## src/rtl/fifo_wr_arbiter.sv

```systemverilog
`default_nettype none
// ============================================================================
// Module      : fifo_wr_arbiter
// Description : Round-robin arbiter sharing one async-FIFO write port among
//               NUM_REQ producers with bounded bursts; never writes while full.
//               Optional stall statistics: FIFO_WR_ARB_STALL_STATS_EN.
// Revision    : 1.0 - initial release
// ============================================================================
module fifo_wr_arbiter #(
  parameter int NUM_REQ    = 4,
  parameter int DATA_WIDTH = 8,
  parameter int BURST_MAX  = 4
) (
  input  logic                          w_clk,
  input  logic                          wrst_n,
  input  logic [NUM_REQ-1:0]            req,
  input  logic [NUM_REQ*DATA_WIDTH-1:0] req_data,
  input  logic                          w_full,
  output logic [NUM_REQ-1:0]            gnt,
  output logic                          w_inc,
  output logic [DATA_WIDTH-1:0]         w_data,
  output logic [$clog2(NUM_REQ)-1:0]    owner_id,
  output logic                          busy,
  output logic [15:0]                   stall_cnt
);

  localparam int             IDW         = $clog2(NUM_REQ);
  localparam logic [3:0]     C_LAST_BEAT = 4'(BURST_MAX - 1);
  localparam logic [IDW-1:0] C_LAST_ID   = IDW'(NUM_REQ - 1);

  typedef enum logic [0:0] {
    S_IDLE  = 1'b0,
    S_BURST = 1'b1
  } state_t;

  state_t                  r_state;
  state_t                  w_state_nxt;
  logic [IDW-1:0]          r_rr_ptr;
  logic [IDW-1:0]          r_owner;
  logic [IDW-1:0]          w_rr_nxt;
  logic [IDW-1:0]          w_owner_nxt;
  logic [IDW-1:0]          w_rr_after;
  logic [IDW-1:0]          w_pick;
  logic [IDW-1:0]          w_cand;
  logic                    w_found;
  logic [3:0]              r_beat_cnt;
  logic [3:0]              w_beat_nxt;
  logic                    w_owner_req;
  logic [DATA_WIDTH-1:0]   w_slice [NUM_REQ];

  generate
    for (genvar gi = 0; gi < NUM_REQ; gi++) begin : g_slice
      assign w_slice[gi] = req_data[gi*DATA_WIDTH +: DATA_WIDTH];
      assign gnt[gi]     = w_inc && (r_owner == IDW'(gi));
    end
  endgenerate

  // Reset gates the write strobe combinationally so the reset-cycle beat is lost.
  assign w_owner_req = req[r_owner];
  assign w_inc       = (r_state == S_BURST) && w_owner_req && !w_full && !wrst_n;
  assign w_data      = w_slice[r_owner];
  assign owner_id    = r_owner;
  assign busy        = (r_state == S_BURST);
  assign w_rr_after  = (r_owner == C_LAST_ID) ? '0 : r_owner + IDW'(1);

  always_comb begin
    w_pick  = '0;
    w_found = 1'b0;
    w_cand  = r_rr_ptr;
    for (int k = 0; k < NUM_REQ; k++) begin
      if (!w_found && req[w_cand]) begin
        w_pick  = w_cand;
        w_found = 1'b1;
      end
      w_cand = (w_cand == C_LAST_ID) ? '0 : w_cand + IDW'(1);
    end
  end

  always_comb begin
    w_state_nxt = r_state;
    w_rr_nxt    = r_rr_ptr;
    w_owner_nxt = r_owner;
    w_beat_nxt  = r_beat_cnt;
    case (r_state)
      S_IDLE: begin
        if (|req) begin
          w_owner_nxt = w_pick;
          w_beat_nxt  = 4'd0;
          w_state_nxt = S_BURST;
        end
      end
      S_BURST: begin
        if (!w_owner_req) begin
          w_state_nxt = S_IDLE;
          w_rr_nxt    = w_rr_after;
        end else if (w_inc) begin
          w_beat_nxt = r_beat_cnt + 4'd1;
          if (r_beat_cnt == C_LAST_BEAT) begin
            w_state_nxt = S_IDLE;
            w_rr_nxt    = w_rr_after;
          end
        end
      end
      default: w_state_nxt = S_IDLE;
    endcase
  end

  always_ff @(posedge w_clk) begin
    if (wrst_n) begin
      r_state    <= S_IDLE;
      r_rr_ptr   <= '0;
      r_owner    <= '0;
      r_beat_cnt <= 4'd0;
    end else begin
      r_state    <= w_state_nxt;
      r_rr_ptr   <= w_rr_nxt;
      r_owner    <= w_owner_nxt;
      r_beat_cnt <= w_beat_nxt;
    end
  end

`ifdef FIFO_WR_ARB_STALL_STATS_EN
  logic        w_stall;
  logic [15:0] r_stall_cnt;

  assign w_stall   = (r_state == S_BURST) && w_owner_req && w_full;
  assign stall_cnt = r_stall_cnt;

  always_ff @(posedge w_clk) begin
    if (wrst_n) begin
      r_stall_cnt <= 16'h0000;
    end else if (w_stall && (r_stall_cnt != 16'hFFFF)) begin
      r_stall_cnt <= r_stall_cnt + 16'd1;
    end
  end
`else
  assign stall_cnt = 16'h0000;
`endif

endmodule
`default_nettype wire

```

## config.mk

```make
export PLATFORM = ihp-sg13g2
export DESIGN_NAME = fifo_wr_arbiter
export DESIGN_NICKNAME = d
export VERILOG_FILES = /design/src/rtl/fifo_wr_arbiter.sv
export SDC_FILE = /design/constraint.sdc
export NUM_CORES = 1
export LEC_CHECK = 0
export BUFFER_PORTS_ARGS = -buffer_cell sg13g2_buf_2
export CORE_AREA = 24 24 87 90
export DETAILED_ROUTE_END_ITERATION = 10
export DIE_AREA = 0 0 111 114
export PLACE_DENSITY = 0.79
export SLEW_MARGIN = 20
export SYNTH_ARGS = -nofsm -noshare
export SYNTH_HDL_FRONTEND = slang
export SYNTH_SLANG_ARGS = --single-unit
```

## constraint.sdc

```tcl
create_clock -name w_clk -period 1.49 [get_ports w_clk]
set_clock_uncertainty 0.15 [all_clocks]
set_input_delay 0 -clock w_clk [delete_from_list [all_inputs] [get_ports w_clk]]
set_output_delay 0 -clock w_clk [all_outputs]
set_load 0.01 [all_outputs]
```

==> out/summary.txt, run 1 <==
outcome: complete, but fails checks
failing checks: hold timing
synth warn: 1
Clock power frac: 0.143
TritonCTS clock tree: built
WHS: -0.00266 ns
Root Driver: buf_2
CP startpoint: req[1]
Antenna Violating Nets Remaining: 0
Ports: 71
Metal2 Track Usage GR: 0.144
Logic pwr share: 0.328
Synth top area share: 0.266
top_reg_cell synth: dfrbpq_1
Cell Chain, Critical Path: dlygate4sd3_1 > buf_2 > mux4_1 > nand3_1 > or3_1 > nand3_1
Max Fclk: 741 MHz
Startpoint Class: input pin
placed inst area: 0.00216 mm²
synthesized instance count: 114
RSZ-0062 raised after global routing: no
Core Footprint: 0.00380 mm²
actual slew at the worst max-slew pin: 0.247 ns
setup_tns: 0 ns
drt drc: 0
Final Wtd Congestion: 0.655
CP Data Required Time: 1.39 ns
HP Class: in2reg
Crit-path slowest cell: dlygate4sd3_1
fillcell total: 225
post-CTS setup buffer count: 0
port bufs: 54
Psw: 168 µW
power after layout: 672 µW
Final Util: 0.590
H-tree depth: 1
layout overhead on the synthesized area: 35.2%
Initial Util: 0.437
grt Metal3 use: 0.0833
DR WL/cell: 28.1 µm
Max Cap Viol: 0
Peak supply drop: 1820 µV
Power Density: 299 mW/mm²
Layout Nets: 222
DIE WIDTH: 111 µm
CP arrival: 1.25 ns
GR Util All Layers: 0.0550
Well Taps: 0
synthesized flop and latch total: 9
Slew headroom: 0.901
Critical Path End Type: register
final wirelength: 5120 µm
post-route design area: 0.00224 mm²
Clock Sinks: 9
register share of total power: 0.529
post-DR vias/cell: 5.49
Lkg Pwr: 107 nW
top post-synthesis cells by area: dfrbpq_1 (27%), mux4_1 (21%), buf_1 (9.2%)
Max Buffers Root-to-Sink: 2
worst r2r src: owner_id[1]
Clock transition at path regs: 0.06 ns
chip height: 114 µm
Final Hold Vio Count: 1
max-fanout violation count: 0
initial antenna violation count: 0
cell taking the most area after synthesis: dfrbpq_1
Final Max Tran Viols: 0
Internal: 504 µW
sw frac: 0.250
WS Path Type: in2reg
crit path max fanout: 7
DR pass1 iterations: 4
Via Count: 1000
vias in the first global route: 979
Worst path max stage delay: 0.35 ns
Clk Latency, worst-skew pair: 0.16 ns
drt initial violations: 71
ANT cells: 0
grt total ovfl: 0
HP Start: wrst_n
GR peak layer: Metal2
Setup Viol. Count Final: 0
fraction of layout cells with a size suffix above 1: 0.335
first-pass GRT wire length: 7380 µm
Cell variety after synth: 29
final non-filler cell total: 182
Seq/Total Area, Yosys: 0.266
largest net degree at the start of global routing: 9
min Tclk post-route: 1.35 ns
Die ar.: 0.0127 mm²
Metal4 Track Usage GR: 0.00116
detailed placer's ending HPWL: 4450 µm
cts bufs inserted: 3
Top cell by count, worst path: nand3_1
Mapped Area: 0.00166 mm²
Placed Cells: 175
Final Cycle Share: 0.906
# rows: 16
Mean Syn Cell Area: 14.6 µm²
[area by class of cell]
cell class,instances,area (µm²),area share
flip-flops and latches,9,441,0.196
inverters,7,39.9,0.0178
clock inverters,1,5.44,0.00243
tie cells,25,181,0.0808
clock buffers,3,27.2,0.0121
repair buffers,64,591,0.264
multi-input cells,73,958,0.427
[placed cells by master (no fill, tap or decap), drive strengths merged, types with 2 or more instances in the layout]
cell	count
mux4	9
and2	2
buf	64
nor3	6
dlygate4sd3	3
nor2	4
nand2b	5
o21ai	2
tiehi	9
tielo	16
inv	8
nor4	2
dfrbpq	9
or3	2
a21oi	8
nand2	10
nand4	9
nand3	7
[critical path, delay by kind of cell]
family,cells,cell delay [ns]
muxes,1,0.28
and+or+nand+nor,3,0.51
buffers and inverters,2,0.46
[final timing paths]
check	end	slack (ns)	depth (start not counted)
setup / recovery	r_beat_cnt[3]	0.14	6
hold / removal	r_beat_cnt[2]	-0.003	3
setup reg to reg	r_beat_cnt[3]	0.20	4
hold reg to reg	r_beat_cnt[0]	0.18	1
[registers in the layout, summed over array words and instances (netlist names)]
| register | cells |
|---|---|
| owner_id | 2 |
| busy | 1 |
| r_rr_ptr | 2 |
| r_beat_cnt | 4 |
[Yosys cell counts, drive strengths merged, types with 4 or more instances]
cell type	count
nand3	7
nor2	4
nand2b	5
buf	23
nand4	9
nor3	6
inv	7
nand2	10
dfrbpq	9
mux4	9
a21oi	8
[logic make-up after synthesis]
group                  share of synthesized area
AND/OR/NAND/NOR                            0.289
buffers and inverters                      0.149
AO/OA/AOI/OAI                             0.0732
multiplexers                               0.207
flip-flops                                 0.266
other                                    0.00874
XOR/XNOR                                 0.00874
[timing repair]
item | in CTS | in global routing
hold buffers | 3 | 0
gates resized for setup | 0 | 1
setup endpoints to repair | 0 | 4
hold endpoints to repair | 2 | 0
[layer usage]
layer,part of all wire,wire (µm)
Metal5,0,0
Metal4,0.028,143
Metal3,0.46,2330
Metal2,0.52,2640
[stage by stage]
stage,hold slack (ns),setup slack [ns]
final,-0.00266,0.141
after global routing,0.0137,0.0358
after CTS,0.00127,0.0732
after detailed placement,0.0987,0.240
after global placement,0.0987,0.272
after floorplan,-0.0824,0.228
[power by group through the flow]
| stage | clock, mW | combinational [mW] | sequential (mW) |
|---|---|---|---|
| detailed placement | 0 | 0.212 | 0.361 |
| global route | 0.110 | 0.241 | 0.356 |
| CTS | 0.0991 | 0.218 | 0.355 |
| global placement | 0 | 0.208 | 0.360 |
| floorplan | 0 | 0.144 | 0.358 |
| finish | 0.0962 | 0.221 | 0.355 |
Power figures use the tool's default switching activity.
==> inputs of run 2 (changes only) <==
ABC_AREA = 1   (was default)
CORE_AREA = default   (was 24 24 87 90)
CORE_MARGIN = 24   (was default)
CORE_UTILIZATION = 45   (was default)
DIE_AREA = default   (was 0 0 111 114)
PLACE_DENSITY = 0.81   (was 0.79)
==> out/summary.txt, run 2 <==
Internal: 593 µW (+18%)
Max Buffers Root-to-Sink: 2 (unchanged)
Top cell by count, worst path: nor2_1
Critical Path End Type: primary output
Cell Chain, Critical Path: nand2_1 > o21ai_1 > nor2_1 > nor2b_2 > inv_1 > nor2_1 > buf_2
Critical R2R Capture: owner_id[0]
crit path capture: gnt[3]
Psw: 365 µW (+120%)
Setup Viol. Count Final: 0 (unchanged)
top post-synthesis cells by area: dfrbpq_1 (25%), nand2_1 (18%), nor2_1 (12%)
most instantiated library cell after synthesis: nand2_1
synth warn: 1 (unchanged)
Final Wtd Congestion: 0.662 (+0.99%)
Clock Sinks: 9 (unchanged)
synthesized instance count: 172 (+51%)
setup_tns: 0 ns (unchanged)
top_reg_cell synth: dfrbpq_1
actual slew at the worst max-slew pin: 0.317 ns (+0.0701 ns)
Power Density: 408 mW/mm² (+36%)
Seq/Total Area, Yosys: 0.250 (-0.0152)
Lkg Pwr: 80.0 nW (-25%)
Clock transition at path regs: 0.06 ns (about the same)
register share of total power: 0.414 (-0.115)
CP startpoint: owner_id[0]
Well Taps: 0 (unchanged)
Buf+Inv Stages, Crit Path: 2 (unchanged)
placed inst area: 0.00230 mm² (+6.5%)
Root Driver: buf_2
min Tclk post-route: 1.33 ns (-0.0179 ns)
FF-to-FF path depth: 10 (+6)
RSZ-0062 raised after global routing: no
crit path max fanout: 8 (+1)
cell taking the most area after synthesis: dfrbpq_1
Worst path max stage delay: 0.29 ns (-0.06 ns)
Startpoint Class: register
first-pass GRT wire length: 8110 µm (+9.9%)
Clock power frac: 0.104 (-0.039)
delay-heaviest family, CP: simple AND/OR/NAND/NOR gates
Max Fclk: 751 MHz (+1.3%)
WS Path Type: reg2out
Core Footprint: 0.00354 mm² (-7.0%)
DR pass1 iterations: 4 (unchanged)
Placed Cells: 235 (+34%)
Largest register FFs: 4 (unchanged)
fraction of layout cells with a size suffix above 1: 0.275 (-0.0602)
CP Data Required Time: 1.34 ns (-0.05 ns)
Mean Syn Cell Area: 10.2 µm² (-30%)
WL Metal3: 2840 µm (+22%)
WP depth: 7 (+1)
detailed placer's ending HPWL: 4710 µm (+5.9%)
grt total ovfl: 0 (unchanged)
Metal2 WL: 2310 µm (-13%)
GR peak layer: Metal2
Peak supply drop: 7440 µV (+310%)
fillcell total: 222 (-1.3%)
outcome: complete, no violations
Logic pwr share: 0.482 (+0.154)
Crit-path slowest cell: dfrbpq_1
Max Cap Viol: 0 (unchanged)
HP Class: in2reg
most frequent cells in the layout: buf_2 (57), nand2_1 (44), nor2_1 (30), inv_1 (21), tielo (16)
post-CTS setup buffer count: 0 (unchanged)
# resized after CTS: 0 (unchanged)
Cell variety after synth: 22 (-24%)
Via Count: 1210 (+21%)
CP arrival: 1.18 ns (-0.07 ns)
Synth top area share: 0.250 (-0.0152)
largest net degree at the start of global routing: 9 (unchanged)
Initial Util: 0.498 (+0.0614)
synthesized flop and latch total: 9 (unchanged)
grt Metal3 use: 0.113 (+0.0296)
vias in the first global route: 1246 (+27%)
drt drc: 0 (unchanged)
max-fanout violation count: 0 (unchanged)
Layout Nets: 280 (+26%)
H-tree depth: 1 (unchanged)
most common cell after layout, fill and taps aside: buf_2
Antenna Violating Nets Remaining: 0 (unchanged)
FF-to-FF setup slack: 0.20 ns (about the same)
TritonCTS clock tree: built
Mapped Area: 0.00176 mm² (+6.1%)
Metal4 Track Usage GR: 0 (-0.00116)
WHS: 0.0542 ns (+0.0569 ns)
Metal4 Wirelength: 92 µm (-36%)
Die ar.: 0.0122 mm² (-3.4%)
drt initial violations: 82 (+15%)
commonest cells in the netlist: nand2_1 (44), nor2_1 (30), inv_1 (20)
port bufs: 54 (unchanged)
Final Util: 0.664 (+0.0739)
final wirelength: 5240 µm (+2.4%)
final non-filler cell total: 240 (+32%)
layout overhead on the synthesized area: 33.4%
# rows: 15 (-1)
cts bufs inserted: 3 (unchanged)
Final Hold Vio Count: 0 (-1)
Metal2 Track Usage GR: 0.129 (-0.0152)
ANT cells: 0 (unchanged)
Final Cycle Share: 0.894 (-0.0120)
Ports: 71 (unchanged)
sw frac: 0.381 (+0.130)
worst r2r src: r_rr_ptr[0]
GR Util All Layers: 0.0601 (+0.00514)
DR WL/cell: 21.8 µm (-22%)
Slew headroom: 0.874 (-0.0279)
DIE WIDTH: 111 µm (-0.39%)
hold path depth: 5 (+2)
post-DR vias/cell: 5.04 (-8.2%)
Final Max Tran Viols: 0 (unchanged)
post-route design area: 0.00235 mm² (+4.7%)
chip height: 111 µm (-3.0%)
initial antenna violation count: 0 (unchanged)
Biggest register: r_beat_cnt
Clk Latency, worst-skew pair: 0.17 ns (about the same)
[run 2: changes by cell type after synthesis, sizes merged, moves of 9 or more]
cell,previous run,this run
nand2,10,45
nor2,4,33
inv,7,22
a22oi,1,15
mux4,9,0
[run 2: per-layer routing]
layer	up-vias	share of wire
Metal5	-	0
Metal4	0	0.018
Metal3	24	0.54
Metal2	531	0.44
Metal1	655	-
[run 2: repair_timing]
action / 4_1_cts / 5_1_grt
hold endpoints to repair: 9 / 0
setup endpoints to repair: 0 / 0
hold buffers: 1 / 0
[run 2: layout make-up]
| class | count | area (µm²) | share of cell area |
|---|---|---|---|
| Multi-Input combinational cell | 122 | 1040 | 0.441 |
| Timing Repair Buffer | 58 | 528 | 0.225 |
| Sequential cell | 9 | 441 | 0.188 |
| Tie cell | 25 | 181 | 0.0772 |
| Inverter | 22 | 131 | 0.0556 |
| Clock buffer | 3 | 27.2 | 0.0116 |
| Clock inverter | 1 | 5.44 | 0.00232 |
[run 2: how the worst min path moves through the flow]
| stage | start | endpoint | slack [ns] |
|---|---|---|---|
| after floorplan | req_data[24] | w_data[0] | -0.06 |
| after global placement | wrst_n | r_beat_cnt[1] | 0.06 |
| after detailed placement | wrst_n | r_beat_cnt[1] | 0.06 |
| after CTS | req[0] | busy | 0.04 |
| after global routing | w_full | r_beat_cnt[0] | 0.08 |
| final | req[0] | busy | 0.05 |
[run 2: worst register-to-register path, stage by stage (launching register included)]
cell and delay (ns):
dfrbpq_1 0.26, buf_1 0.12, nor2_1 0.11, inv_1 0.06, nand2_1 0.04, nand2_1 0.08, nor2_1 0.08, nand2_1 0.08
nand3_1 0.05, nand2_1 0.07, a21oi_1 0.06
[run 2: logic make-up after synthesis]
| kind of cell | share of synthesized area |
|---|---|
| other | 0.00824 |
| AO/OA/AOI/OAI | 0.171 |
| AND/OR/NAND/NOR | 0.401 |
| XOR/XNOR | 0.0165 |
| flip-flops | 0.250 |
| buffers and inverters | 0.153 |
[run 2: metrics by stage]
stage	worst slack (ns)	power (mW)
2_1_floorplan	0.293	0.694
3_3_place_gp	0.238	0.844
3_5_place_dp	0.225	0.856
4_1_cts	0.140	0.956
5_1_grt	0.0137	1.03
6_report	0.159	0.958
[run 2: power groups by stage]
stage / clock network, mW / logic [mW] / registers, mW
after floorplan: 0 / 0.299 / 0.395
after global placement: 0 / 0.443 / 0.401
after detailed placement: 0 / 0.454 / 0.402
after CTS: 0.103 / 0.457 / 0.397
after global routing: 0.109 / 0.520 / 0.400
final: 0.0995 / 0.462 / 0.397
==> inputs of run 3 (changes only) <==
CORE_MARGIN = default   (was 24)
==> out/summary.txt, run 3 (synthesis results as in run 2) <==
outcome: complete, no violations
Max Fclk: 757 MHz (+0.77%)
Core Footprint: 0.00374 mm² (+5.8%)
Startpoint Class: register
Ports: 71 (unchanged)
Die ar.: 0.00952 mm² (-22%)
WHS: 0.0589 ns (+0.00473 ns)
Peak supply drop: 4790 µV (-36%)
fraction of layout cells with a size suffix above 1: 0.274 (-0.00114)
Final Max Tran Viols: 0 (unchanged)
Clock transition at path regs: 0.05 ns (about the same)
grt total ovfl: 0 (unchanged)
fillcell total: 239 (+7.7%)
drt drc: 0 (unchanged)
GR Util All Layers: 0.0668 (+0.00672)
Antenna Violating Nets Remaining: 0 (unchanged)
Clock Sinks: 9 (unchanged)
Root Driver: buf_2
most frequent cells in the layout: buf_2 (57), nand2_1 (44), nor2_1 (30), inv_1 (21), tielo (16)
WS Path Type: reg2out
Metal4 Wirelength: 76 µm (-17%)
Final Cycle Share: 0.887 (-0.00685)
Setup Viol. Count Final: 0 (unchanged)
Via Count: 1188 (-1.8%)
initial antenna violation count: 0 (unchanged)
Biggest register: r_beat_cnt
FF-to-FF setup slack: 0.22 ns (+0.02 ns)
cts bufs inserted: 3 (unchanged)
actual slew at the worst max-slew pin: 0.330 ns (+0.0127 ns)
Clk Latency, worst-skew pair: 0.16 ns (about the same)
# rows: 16 (+1)
min Tclk post-route: 1.32 ns (-0.0102 ns)
Lkg Pwr: 92.0 nW (+15%)
CP arrival: 1.17 ns (about the same)
WL Metal3: 2080 µm (-27%)
FF-to-FF path depth: 9 (-1)
Largest register FFs: 4 (unchanged)
largest net degree at the start of global routing: 9 (unchanged)
ANT cells: 0 (unchanged)
RSZ-0062 raised after global routing: no
H-tree depth: 1 (unchanged)
max-fanout violation count: 0 (unchanged)
final wirelength: 4590 µm (-13%)
post-route design area: 0.00236 mm² (+0.31%)
Max Cap Viol: 0 (unchanged)
hold path depth: 5 (unchanged)
power after layout: 938 µW (-2.0%)
most common cell after layout, fill and taps aside: buf_2
TritonCTS clock tree: built
post-CTS setup buffer count: 0 (unchanged)
DR pass1 iterations: 4 (unchanged)
Critical R2R Capture: r_beat_cnt[3]
layout overhead on the synthesized area: 33.8%
chip height: 97.6 µm (-12%)
Initial Util: 0.470 (-0.0275)
placed inst area: 0.00231 mm² (+0.32%)
Slew headroom: 0.868 (-0.00507)
Layout Nets: 281 (+0.36%)
port bufs: 54 (unchanged)
Power Density: 398 mW/mm² (-2.3%)
drt initial violations: 52 (-37%)
HP Class: in2reg
vias in the first global route: 1125 (-9.7%)
detailed placer's ending HPWL: 4090 µm (-13%)
Final Wtd Congestion: 0.473 (-29%)
Final Hold Vio Count: 0 (unchanged)
first-pass GRT wire length: 7050 µm (-13%)
post-DR vias/cell: 4.93 (-2.2%)
crit path max fanout: 7 (-1)
Max Buffers Root-to-Sink: 2 (unchanged)
Well Taps: 0 (unchanged)
DR WL/cell: 19.0 µm (-13%)
Critical Path End Type: primary output
Metal2 WL: 2430 µm (+5.4%)
Post-CTS Hold Fix Bufs: 1 (unchanged)
DIE WIDTH: 97.6 µm (-12%)
setup_tns: 0 ns (unchanged)
worst r2r src: owner_id[1]
HP Start: w_full
CP Data Required Time: 1.34 ns (about the same)
# resized after CTS: 0 (unchanged)
Hold Path Sink: r_beat_cnt[0]
[run 3: changes by cell type in the layout (fill, tap and decap cells not counted)]
cell / before / now
buf_1: 3 / 4
[run 3: area by class of cell]
cell class	count	area, µm²	area share
Multi-Input combinational cell	122	1040	0.440
Timing Repair Buffer	59	535	0.227
Sequential cell	9	441	0.187
Tie cell	25	181	0.0770
Inverter	22	131	0.0554
Clock buffer	3	27.2	0.0115
Clock inverter	1	5.44	0.00231
[run 3: worst max-delay path by stage]
stage | endpoint | cells after the start | startpoint
6_report | gnt[3] | 9 | owner_id[1]
5_1_grt | gnt[1] | 7 | owner_id[0]
4_1_cts | gnt[0] | 7 | owner_id[0]
3_5_place_dp | r_beat_cnt[3] | 7 | owner_id[0]
3_3_place_gp | r_beat_cnt[2] | 7 | owner_id[0]
2_1_floorplan | r_beat_cnt[1] | 9 | owner_id[1]
[run 3: critical path: stages (launching register included)]
cell and delay (ns):
dfrbpq_1 0.27, inv_4 0.05, nor2_2 0.13, nand2_2 0.07, o21ai_1 0.05, nor2_1 0.07, nor2b_2 0.11, inv_1 0.10
nor2_1 0.07, buf_2 0.10
[run 3: power by group]
part	internal, mW	total [mW]	switching, mW
Clock	0.0419	0.0899	0.0480
Combinational	0.189	0.453	0.263
Sequential	0.364	0.396	0.0319
Total	0.595	0.938	0.343
[run 3: stage by stage]
step	util	cells	setup WS [ns]
3_3_place_gp	0.616	236	0.264
3_5_place_dp	0.616	236	0.244
6_report	0.629	241	0.169
4_1_cts	0.629	241	0.151
5_1_grt	0.629	241	0.00848
2_1_floorplan	-	195	0.293
[run 3: per-layer routing]
layer | track usage | share of wire | vias up
Metal2 | 0.176 | 0.53 | 519
Metal4 | 0 | 0.017 | 0
Metal3 | 0.101 | 0.45 | 17
Metal1 | - | - | 652
Metal5 | 0 | 0 | -
